### src/rtl/mdu_iterative.sv
// Radix-2 iterative multiply/divide unit returning results in HI/LO (IDLE -> CALC -> FIXUP).
// Optional MDU_EARLY_OUT_EN: zero-operand multiplies and divide-by-zero bypass CALC.
module mdu_iterative #(
  parameter int WIDTH = 32
) (
  input  logic             clk,
  input  logic             rst_n,
  input  logic             start,
  input  logic [1:0]       op,
  input  logic [WIDTH-1:0] Op1,
  input  logic [WIDTH-1:0] Op2,
  input  logic             flush,
  output logic             busy,
  output logic             done,
  output logic             div_by_zero,
  output logic [WIDTH-1:0] HI,
  output logic [WIDTH-1:0] LO
);

  localparam int CW = (WIDTH > 1) ? $clog2(WIDTH) : 1;
  localparam logic [CW-1:0] LAST = CW'(WIDTH - 1);

  typedef enum logic [1:0] {IDLE, CALC, FIXUP} state_t;

  state_t           state_q, state_d;
  logic [CW-1:0]    cnt_q;
  logic             busy_q, done_q, dz_out_q;
  logic [WIDTH-1:0] hi_q, lo_q;
  // a_q: multiplicand/divisor magnitude; p_q: upper product/remainder; b_q: multiplier/quotient
  logic [WIDTH-1:0] a_q, p_q, b_q, p_d, b_d;
  logic             is_div_q, neg_lo_q, neg_hi_q, dz_q;

  logic             sgn_op, s1, s2, early, op2_zero;
  logic [WIDTH-1:0] mag1, mag2;
  logic [WIDTH:0]   sum, shifted, diff;
  logic [2*WIDTH-1:0] prod_fix;
  logic [WIDTH-1:0] hi_fix, lo_fix;

  assign sgn_op   = ~op[0];
  assign s1       = sgn_op & Op1[WIDTH-1];
  assign s2       = sgn_op & Op2[WIDTH-1];
  assign mag1     = s1 ? -Op1 : Op1;
  assign mag2     = s2 ? -Op2 : Op2;
  assign op2_zero = (Op2 == '0);

`ifdef MDU_EARLY_OUT_EN
  assign early = op[1] ? op2_zero : ((Op1 == '0) || op2_zero);
`else
  assign early = 1'b0;
`endif

  always_ff @(posedge clk or negedge rst_n) begin
    if (!rst_n) state_q <= IDLE;
    else        state_q <= state_d;
  end

  // NOTE: every variable assigned in always_comb gets a default first so no latch is inferred.
  always_comb begin
    state_d = state_q;
    unique case (state_q)
      IDLE:    if (start) state_d = early ? FIXUP : CALC;
      CALC:    if (cnt_q == LAST) state_d = FIXUP;
      FIXUP:   state_d = IDLE;
      default: state_d = IDLE;
    endcase
    if (flush) state_d = IDLE;
  end

  // One iteration: shift-add for multiply, restoring shift-subtract for divide.
  always_comb begin
    sum     = {1'b0, p_q} + {1'b0, a_q};
    shifted = {p_q, b_q[WIDTH-1]};
    diff    = shifted - {1'b0, a_q};
    p_d     = p_q;
    b_d     = b_q;
    if (is_div_q) begin
      if (!diff[WIDTH]) begin
        p_d = diff[WIDTH-1:0];
        b_d = {b_q[WIDTH-2:0], 1'b1};
      end else begin
        p_d = shifted[WIDTH-1:0];
        b_d = {b_q[WIDTH-2:0], 1'b0};
      end
    end else if (b_q[0]) begin
      {p_d, b_d} = {sum, b_q[WIDTH-1:1]};
    end else begin
      {p_d, b_d} = {1'b0, p_q, b_q[WIDTH-1:1]};
    end
  end

  always_comb begin
    prod_fix = neg_lo_q ? -{p_q, b_q} : {p_q, b_q};
    if (is_div_q) begin
      hi_fix = neg_hi_q ? -p_q : p_q;
      lo_fix = dz_q ? '1 : (neg_lo_q ? -b_q : b_q);
    end else begin
      hi_fix = prod_fix[2*WIDTH-1:WIDTH];
      lo_fix = prod_fix[WIDTH-1:0];
    end
  end

  // NOTE: sequential state uses non-blocking assignments only; datapath registers are reset
  // too so outputs read as zero straight after an asynchronous reset.
  always_ff @(posedge clk or negedge rst_n) begin
    if (!rst_n) begin
      cnt_q    <= '0;
      busy_q   <= 1'b0;
      done_q   <= 1'b0;
      dz_out_q <= 1'b0;
      hi_q     <= '0;
      lo_q     <= '0;
      a_q      <= '0;
      p_q      <= '0;
      b_q      <= '0;
      is_div_q <= 1'b0;
      neg_lo_q <= 1'b0;
      neg_hi_q <= 1'b0;
      dz_q     <= 1'b0;
    end else begin
      done_q <= 1'b0;
      if (flush) begin
        busy_q <= 1'b0;
      end else begin
        unique case (state_q)
          IDLE: if (start) begin
            busy_q   <= 1'b1;
            cnt_q    <= '0;
            is_div_q <= op[1];
            a_q      <= mag2;
            neg_lo_q <= s1 ^ s2;
            neg_hi_q <= op[1] ? s1 : (s1 ^ s2);
            dz_q     <= op[1] & op2_zero;
            p_q      <= '0;
            b_q      <= mag1;
            // Bypassed requests preload the values the full iteration would converge to.
            if (early) begin
              p_q <= op[1] ? mag1 : '0;
              b_q <= op[1] ? '1 : '0;
            end
          end
          CALC: begin
            cnt_q <= cnt_q + 1'b1;
            p_q   <= p_d;
            b_q   <= b_d;
          end
          FIXUP: begin
            hi_q     <= hi_fix;
            lo_q     <= lo_fix;
            dz_out_q <= dz_q;
            done_q   <= 1'b1;
            busy_q   <= 1'b0;
          end
          default: ;
        endcase
      end
    end
  end

  assign busy        = busy_q;
  assign done        = done_q;
  assign div_by_zero = dz_out_q;
  assign HI          = hi_q;
  assign LO          = lo_q;

endmodule

### config.mk
export PLATFORM = ihp-sg13g2
export DESIGN_NAME = mdu_iterative
export DESIGN_NICKNAME = d
export VERILOG_FILES = /design/src/rtl/mdu_iterative.sv
export SDC_FILE = /design/constraint.sdc
export NUM_CORES = 1
export LEC_CHECK = 0
export BUFFER_PORTS_ARGS = -buffer_cell sg13g2_buf_4
export CAP_MARGIN = 20
export CORE_MARGIN = 24
export CORE_UTILIZATION = 45
export CTS_CLUSTER_DIAMETER = 200
export CTS_CLUSTER_SIZE = 7
export DETAILED_ROUTE_END_ITERATION = 6
export PLACE_DENSITY = 0.72
export SYNTH_ARGS = -nofsm -noshare
export SYNTH_HDL_FRONTEND = slang
export SYNTH_SLANG_ARGS = --single-unit
### constraint.sdc
create_clock -name clk -period 2.6 [get_ports clk]
set_input_delay 0.13 -clock clk [delete_from_list [all_inputs] [get_ports clk]]
set_output_delay 0.13 -clock clk [all_outputs]
set_load 0.01 [all_outputs]
# [Word level (Yosys, flattened, before mapping)]
# Cells that the tools add are included.
[word_totals] input_bits=70 reg_bits=174
[classes] n_reduce_logical=9 n_bitwise=6 eq_ne=6 add_sub_neg=8 n_mux=30
[ops] operator="32-bit 2-to-1 mux" n=14
[ops] operator="32-bit negation" n=4
[ops] operator="32-bit one-hot mux with 2 select lines" n=2
[ops] operator="64-bit 2-to-1 mux" n=1
[ops] operator="64-bit negation" n=1
[ops] operator="32-bit by 32-bit adder with 33-bit output" n=1
[ops] operator="33-bit by 32-bit subtractor with 33-bit output" n=1
[ops] operator="32-bit zero test" n=1
[ops] operator="5-bit one-hot mux with 2 select lines" n=1
[ops] operator="1-bit 2-to-1 mux" n=6
[ops] operator="2-bit 2-to-1 mux" n=3
[ops] operator="3-bit != test, second input constant" n=2
[ops] operator="2-bit AND reduction" n=3
[ops] operator="3-bit AND reduction" n=2
[ops] operator="5-bit by 1-bit adder with 5-bit output, second input constant" n=1
[ops] operator="5-bit == test, second input constant" n=1
[ops] operator="5-bit 2-to-1 mux" n=1
[ops] operator="2-bit one-hot mux with 2 select lines" n=1
[ops] operator="1-bit bitwise AND" n=3
[ops] operator="3-bit nonzero test" n=1
[ops] operator="2-bit by 1-bit == test with 1-bit output, second input constant" n=1
[ops] operator="2-bit == test, second input constant" n=1
[ops] operator="2-bit zero test" n=1
[ops] operator="2-bit != test, second input constant" n=1
[ops] operator="other kinds (4)" n=5

# [Longest topological paths before layout]
# Gate-level depths: netlist of run 1.
[logic_depth] ltp_word=5 depth_mapped=19 mapped_depth_nobuf=13

# [Least setup slack after synthesis of run 1]
# OpenSTA, ideal clock, no wires.
[synth_path] kind="register to register" startpoint="register b_q[0]" endpoint="register hi_q[14], in the netlist HI[14]" required_time_ns=2.472 setup_ns=0.128 arrival_time_ns=2.457 n_path_buf=6 setup_slack_ns=0.014 path_stages_with_launch=20 cell_sequence="dfrbpq_1 > buf_4 > or4_1 > buf_4 > nor4_2 > nand4_1 > nor4_2 > and4_1 > buf_2 > nand4_1 > or3_1 > buf_4 > or3_1 > buf_4 > o21ai_1 > buf_8 > o21ai_1 > nand2b_1 > xnor2_1 > o21ai_1"
[synth_between] elab_chain_len=3
[synth_lines] element="from (decl)" line_no="30" source="logic [WIDTH-1:0] a_q, p_q, b_q, p_d, b_d;"
[synth_lines] element="from (signal assigned)" line_no="134" source="b_q <= mag1;"
[synth_lines] element="from (signal assigned)" line_no="138" source="b_q <= op[1] ? '1 : '0;"
[synth_lines] element="64-bit negation" line_no="92" source="prod_fix = neg_lo_q ? -{p_q, b_q} : {p_q, b_q};"
[synth_lines] element="64-bit 2-to-1 mux" line_no="92"
[synth_lines] element="32-bit 2-to-1 mux" line_no="93" source="if (is_div_q) begin"
[synth_lines] element="to (signal assigned)" line_no="147" source="hi_q <= hi_fix;"
[synth_lines] element="to (decl)" line_no="28" source="logic [WIDTH-1:0] hi_q, lo_q;"
# Every way passes these cells.
# A chain may end at the register's enable or synchronous reset.

# [Worst setup path after layout of run 1]
[layout_path] startpoint="register a_q[17]" endpoint="register p_q[29]"
[layout_between] elab_chain_len=4 word_cells_on_any_way=6 classes_between="add/sub (2); mux (4)"
[layout_lines] element="from (decl)" line_no="30"
[layout_lines] element="from (signal assigned)" line_no="129" source="a_q <= mag2;"
[layout_lines] element="33-bit by 32-bit subtractor with 33-bit output / 32-bit by 32-bit adder with 33-bit output (equally long branches)" line_no="73, 71"
[layout_lines] element="32-bit 2-to-1 mux, on equally long branches" line_no="77, 84"
[layout_lines] element="32-bit 2-to-1 mux *" line_no="76" source="if (is_div_q) begin"
[layout_lines] element="32-bit one-hot mux with 2 select lines *" line_no="124" source="unique case (state_q)"
[layout_lines] element="to (signal assigned)" line_no="137" source="p_q <= op[1] ? mag1 : '0;"
[layout_lines] element="to (signal assigned)" line_no="143" source="p_q <= p_d;"
[layout_lines] element="to (decl)" line_no="30"
# Every way passes the cells marked *; elsewhere a longest branch is shown, timed or not.

==> out/qor.yml, run 1 <==
status: "complete, but fails checks"
violations: "fanout limit"
grt_pass1_wl_um: 95900
antenna_found_initial: 0
synth_common_cells: "o21ai_1 (273), nand2_1 (242), buf_1 (240)"
die_width_um: 291
drv_slew: 0
slew_headroom: 0.764
p_leak_nw: 1860
hold_path_depth: 3
rsz0062_at_grt: "yes"
yosysWarningCount: 1
critPathLaunchType: "flip-flop"
wl_metal3_um: 27500
finalCriticalPeriod_ps: 2460
grt_max_degree: 17
synth_top_cell_by_area: "dfrbpq_1"
syn_inst: 2081
ys_seq_area_frac: 0.322
n_tap_cell: 0
hold_class: "input port to flip-flop"
cts_buffers: 49
root_buffer: "buf_8"
synth_flop_cell: "dfrbpq_1"
crit_required_ps: 2850
maxCapViolCount: 0
grt_pass1_vias: 14400
core-area_um2: 57700
avgRoutedWirePerCell_um: 26.6
synthesis.nets: 2151
cp-startpoint: "a_q[17]"
dr.pass1.iters: 5
drt_iter0_markers: 913
seqCellArea_um2: 8520
dp_hpwl_um: 50300
tritoncts: "done"
fin_nets: 2395
worstHoldEndpoint: "b_q[28]"
worst-slew-pin-transition_ps: 591
dr_total_vias: 15000
place_ws_ps: 2.41
crit_arrival_ps: 2710
r2r-start: "a_q[17]"
htreeDepth: 5
ir_drop_mv: 9.63
period_share: 0.946
area_growth_pct: 16.6
place.gp.congestion: 0.526
clock_path_buffers: 3
skew_ps: 13.7
totalWireLength_um: 62200
ys_ff_latch: 174
wl_metal4_um: 3440
yosys.cell_count.top_type: "o21ai_1"
worst_r2r_path_depth: 15
drive_above_1_share: 0.0958
track_usage: 0.0947
drcViolationCount: 0
metal2_length_um: 31200
cp_max_fo: 8
setup_slack_ps: 140
path_class: "flip-flop to flip-flop"
synth_area_um2: 26500
syn_area_per_cell_um2: 12.7
cts_num_sinks: 174
fmaxAchievable_mhz: 407
hold_viol_final: 0
multi_input_area_um2: 15400
viasPerCell: 6.40
setup_viol: 0
start_util: 0.459
ys_types: 32
fillCellCount: 3324
overflow: 0
end_kind: "flip-flop"
drtAntennaViolNets: 0
die_area_um2: 84400
power_density_nw_per_um2: 455
drv_fanout: 1
r2r_end: "p_q[29]"
die_h_um: 291
portBuffers: 136
hold_ws_ps: 17.5
yosysTopAreaCellShare: 0.322
synth.area.top_cells: "dfrbpq_1 (32%), xnor2_1 (9.4%), o21ai_1 (9.4%)"
diodes: 0
r2r_slack_ps: 140
ios: 137
rows: 63
hold_start: "Op1[28]"
insertion_delay_ps: 380
clk_pin_slew_worst_paths_ps: 30
[cell type report]
class / instances / area share
Multi-Input combinational cell: 1538 / 0.500
Inverter: 110 / 0.0194
Timing Repair Buffer: 452 / 0.153
Clock inverter: 14 / 0.00247
Clock buffer: 49 / 0.0487
Sequential cell: 174 / 0.276
[timing repair]
item,CTS,global route
setup endpoints to repair,0,35
setup buffers,0,10
gates resized for setup,0,11
hold buffers,38,0
endpoints found under the hold margin,39,0
[where the power goes]
group	internal (mW)	switching, mW	total [mW]
combinational	2.66	3.70	6.37
sequential	4.34	0.551	4.89
clock	1.84	0.929	2.77
[worst max-delay path by stage]
stage	slack, ps	to
finish	140	p_q[29]
global route	-30	p_q[29]
CTS	7	dz_q
detailed placement	2	dz_q
global placement	40	dz_q
floorplan	10	HI[14]
[cell usage in the layout (no fill, tap or decap), types with 33 or more instances in the layout]
master / Yosys / routed
nor3_1: 62 / 59
buf_4: 4 / 141
dlygate4sd3_1: 0 / 38
inv_1: 110 / 124
o21ai_1: 273 / 273
buf_1: 240 / 256
nor2_1: 159 / 159
dfrbpq_1: 174 / 174
a21oi_1: 157 / 156
a21o_1: 35 / 35
xor2_1: 64 / 64
nand2_1: 242 / 242
xnor2_1: 172 / 172
nand2b_1: 47 / 47
nor2b_1: 36 / 34
buf_8: 1 / 36
and2_1: 36 / 36
a22oi_1: 54 / 54
nand3_1: 33 / 33
[registers in the layout, indices dropped and copies added, names as in the netlist, 2 cells and up]
name and flops:
cnt_q 5, b_q 32, LO 32, p_q 32, a_q 32, HI 32, state_q 2
[worst max-delay path, stage by stage, from the launching register on]
cell,delay [ps]
dfrbpq_1,270
buf_1,170
xor2_1,90
nor4_1,300
and3_1,210
nand2_1,60
a22oi_1,170
nand3b_1,140
buf_4,110
nand4_1,120
nand4_1,90
nor3_1,70
o21ai_1,130
xnor2_1,160
mux2_1,200
nand3_1,40
[routing by layer]
layer | global-route usage | vias up | share of wire
Metal2 | 0.234 | 6855 | 0.50
Metal3 | 0.151 | 547 | 0.44
Metal5 | 0 | - | 0.00085
Metal1 | - | 7539 | -
Metal4 | 0.00263 | 15 | 0.055
[logic make-up (layout without fill, tap and decap cells)]
family | Yosys count | count (layout) | synth area share
AOI/OAI and AO/OA | 539 | 539 | 0.197
xor gates and xnor gates | 236 | 236 | 0.129
buffers and inverters | 369 | 625 | 0.0963
DFF | 174 | 174 | 0.322
muxes | 14 | 14 | 0.00960
and+or+nand+nor | 749 | 749 | 0.245
[through the flow]
step                 util  TNS, ps  area (µm²)  power (mW)  std cells
global placement    0.494        0       28500        10.9       2226
detailed placement  0.494        0       28500        11.0       2226
global route        0.535    -91.3       30900        14.9       2337
CTS                 0.532        0       30700        13.9       2327
floorplan               -        0       26500        9.50       2081
finish              0.535        0       30900        14.0       2337
Power figures use the tool's default switching activity.
==> run 2: changes to the inputs <==
--- a/config.mk
+++ b/config.mk
@@ -5,6 +5,7 @@
 export SDC_FILE = /design/constraint.sdc
 export NUM_CORES = 1
 export LEC_CHECK = 0
+export ABC_AREA = 1
 export BUFFER_PORTS_ARGS = -buffer_cell sg13g2_buf_4
 export CAP_MARGIN = 20
 export CORE_MARGIN = 24
==> out/qor.yml, run 2 <==
dr.pass1.iters: 6  # +1
synth_area_um2: 24400  # -7.6%
totalWireLength_um: 74300  # +19%
drive_above_1_share: 0.138  # +0.0418
path_class: "flip-flop to flip-flop"
place.gp.congestion: 0.501  # -4.8%
clk_pin_slew_worst_paths_ps: 30  # about the same
area_growth_pct: 37.5
grt_pass1_vias: 16300  # +13%
die_width_um: 281  # -3.3%
synth.area.top_cells: "dfrbpq_1 (35%), nand2_1 (10%), a21oi_1 (9.4%)"
diodes: 0  # unchanged
ir_drop_mv: 17.5  # +82%
ys_seq_area_frac: 0.349  # +0.0267
clock_path_buffers: 3  # unchanged
die_h_um: 281  # -3.3%
setup_slack_ps: -1560  # -1700 ps
worst-slew-pin-transition_ps: 501  # -90.1 ps
violations: "fanout limit, setup timing"
power_density_nw_per_um2: 365  # -20%
root_buffer: "buf_8"
viasPerCell: 6.04  # -5.6%
cts_buffers: 49  # unchanged
grt_pass1_wl_um: 110000  # +15%
final_util: 0.626  # +0.0915
drt_iter0_markers: 1192  # +31%
ys_ff_latch: 174  # unchanged
dp_hpwl_um: 49500  # -1.6%
overflow: 0  # unchanged
critPathLaunchType: "flip-flop"
synth_flop_cell: "dfrbpq_1"
maxCapViolCount: 0  # unchanged
fin_nets: 2921  # +22%
yosysWarningCount: 1  # unchanged
htreeDepth: 5  # unchanged
die_area_um2: 79000  # -6.4%
skew_ps: 13.1  # -0.606 ps
fmaxAchievable_mhz: 241  # -41%
ys_types: 30  # -6.3%
hold_ws_ps: 20.9  # +3.44 ps
antenna_found_initial: 0  # unchanged
max_stage_delay_ps: 180  # -120 ps
drtAntennaViolNets: 0  # unchanged
synthesis.nets: 2112  # -1.8%
layout_commonest_cell: "buf_1"
setup_viol: 88  # +88
end_kind: "flip-flop"
final_cells: 2863  # +23%
r2r-start: "b_q[1]"
r2r_slack_ps: -1560  # -1700 ps
drv_slew: 0  # unchanged
fin_tns_setup_ps: -86260  # -86260 ps
crit_path_end: "LO[8]"
worst_r2r_path_depth: 52  # +37
place_ws_ps: -849  # -851 ps
syn_area_per_cell_um2: 12.0  # -5.9%
cp_slowest_cell: "dfrbpq_1"
core-area_um2: 53700  # -7.0%
synth_common_cells: "nand2_1 (346), a21oi_1 (254), inv_1 (232)"
n_tap_cell: 0  # unchanged
cp-startpoint: "b_q[1]"
p_leak_nw: 1500  # -20%
total_power_mw: 12.3  # -13%
tritoncts: "done"
yosys.cell_count.top_type: "nand2_1"
cts_num_sinks: 174  # unchanged
crit_required_ps: 2850  # about the same
place_area_um2: 28800  # +1.1%
dpl.cell_count: 2482  # +12%
yosysTopAreaCellShare: 0.349  # +0.0267
r2r_end: "LO[8]"
cp_common_cell: "buf_1"
ios: 137  # unchanged
crit_arrival_ps: 4410  # +1700 ps
drcViolationCount: 0  # unchanged
track_usage: 0.116  # +0.0210
slew_headroom: 0.800  # +0.0359
insertion_delay_ps: 380  # about the same
rows: 61  # -3.2%
period_share: 1.60  # +0.652
dr_total_vias: 17300  # +16%
hold_class: "input port to flip-flop"
status: "complete, but fails checks"
mostFrequentLayoutCells: "buf_1 (696), nand2_1 (319), a21oi_1 (235), inv_1 (227), nor2_1 (184)"
start_util: 0.455  # -0.00313
avgRoutedWirePerCell_um: 25.9  # -2.5%
drv_fanout: 1  # unchanged
rsz0062_at_grt: "yes"
synth_top_cell_by_area: "dfrbpq_1"
syn_inst: 2042  # -1.9%
hold_viol_final: 0  # unchanged
finalCriticalPeriod_ps: 4160  # +1700 ps
portBuffers: 136  # unchanged
final_area_um2: 33600  # +8.9%
grt_max_degree: 17  # unchanged
cp_max_fo: 2  # -6
## run 2: cells by family after synthesis
logic type / Yosys count / share of synthesized area
xor gates and xnor gates: 116 / 0.0689
AOI/OAI and AO/OA: 535 / 0.208
and+or+nand+nor: 800 / 0.261
buffers and inverters: 417 / 0.114
DFF: 174 / 0.349
## run 2: how the worst min path moves through the flow
stage | start | end | slack [ps] | cells past startpoint
6_report | Op2[21] | a_q[21] | 20 | 3
5_1_grt | Op2[21] | a_q[21] | 6 | 3
4_1_cts | Op1[14] | b_q[14] | 3 | 4
3_5_place_dp | cnt_q[4] | cnt_q[4] | 280 | 2
3_3_place_gp | cnt_q[4] | cnt_q[4] | 280 | 2
2_1_floorplan | rst_n | HI[0] | 230 | 0
## run 2: critical path: cells and delay by family, from the launching register on
kind | cells | cell delay [ps]
AND/OR/NAND/NOR | 6 | 600
buffers and inverters | 44 | 3050
flip-flops | 1 | 180
AO/OA/AOI/OAI | 2 | 150
## run 2: area by class of cell
cell class,count,area [µm²]
clock buffer,49,1500
clock inverter,14,76.2
fill,2795,20100
inverter,255,1530
multi-input combinational,1451,13500
sequential,174,8530
timing repair buffer,920,8450
## run 2: power breakdown
part | internal, mW | switching, mW | total [mW]
Clock | 1.84 | 0.980 | 2.83
Sequential | 4.10 | 0.375 | 4.48
Combinational | 2.06 | 2.90 | 4.96
Total | 8.01 | 4.26 | 12.3
## run 2: layer usage
| layer | track usage | routed length, µm | up-vias |
|---|---|---|---|
| Metal1 | - | - | 8399 |
| Metal2 | 0.281 | 36400 | 7866 |
| Metal3 | 0.168 | 29300 | 1020 |
| Metal4 | 0.0289 | 8500 | 12 |
| Metal5 | 0 | 36 | - |
## run 2: what timing repair did
action,4_1_cts,5_1_grt
hold buffers,44,0
hold endpoints to repair,45,0
setup buffers,247,163
cloned,0,0
pin swaps,9,45
endpoints found under the setup margin,76,96
resized for setup,22,84
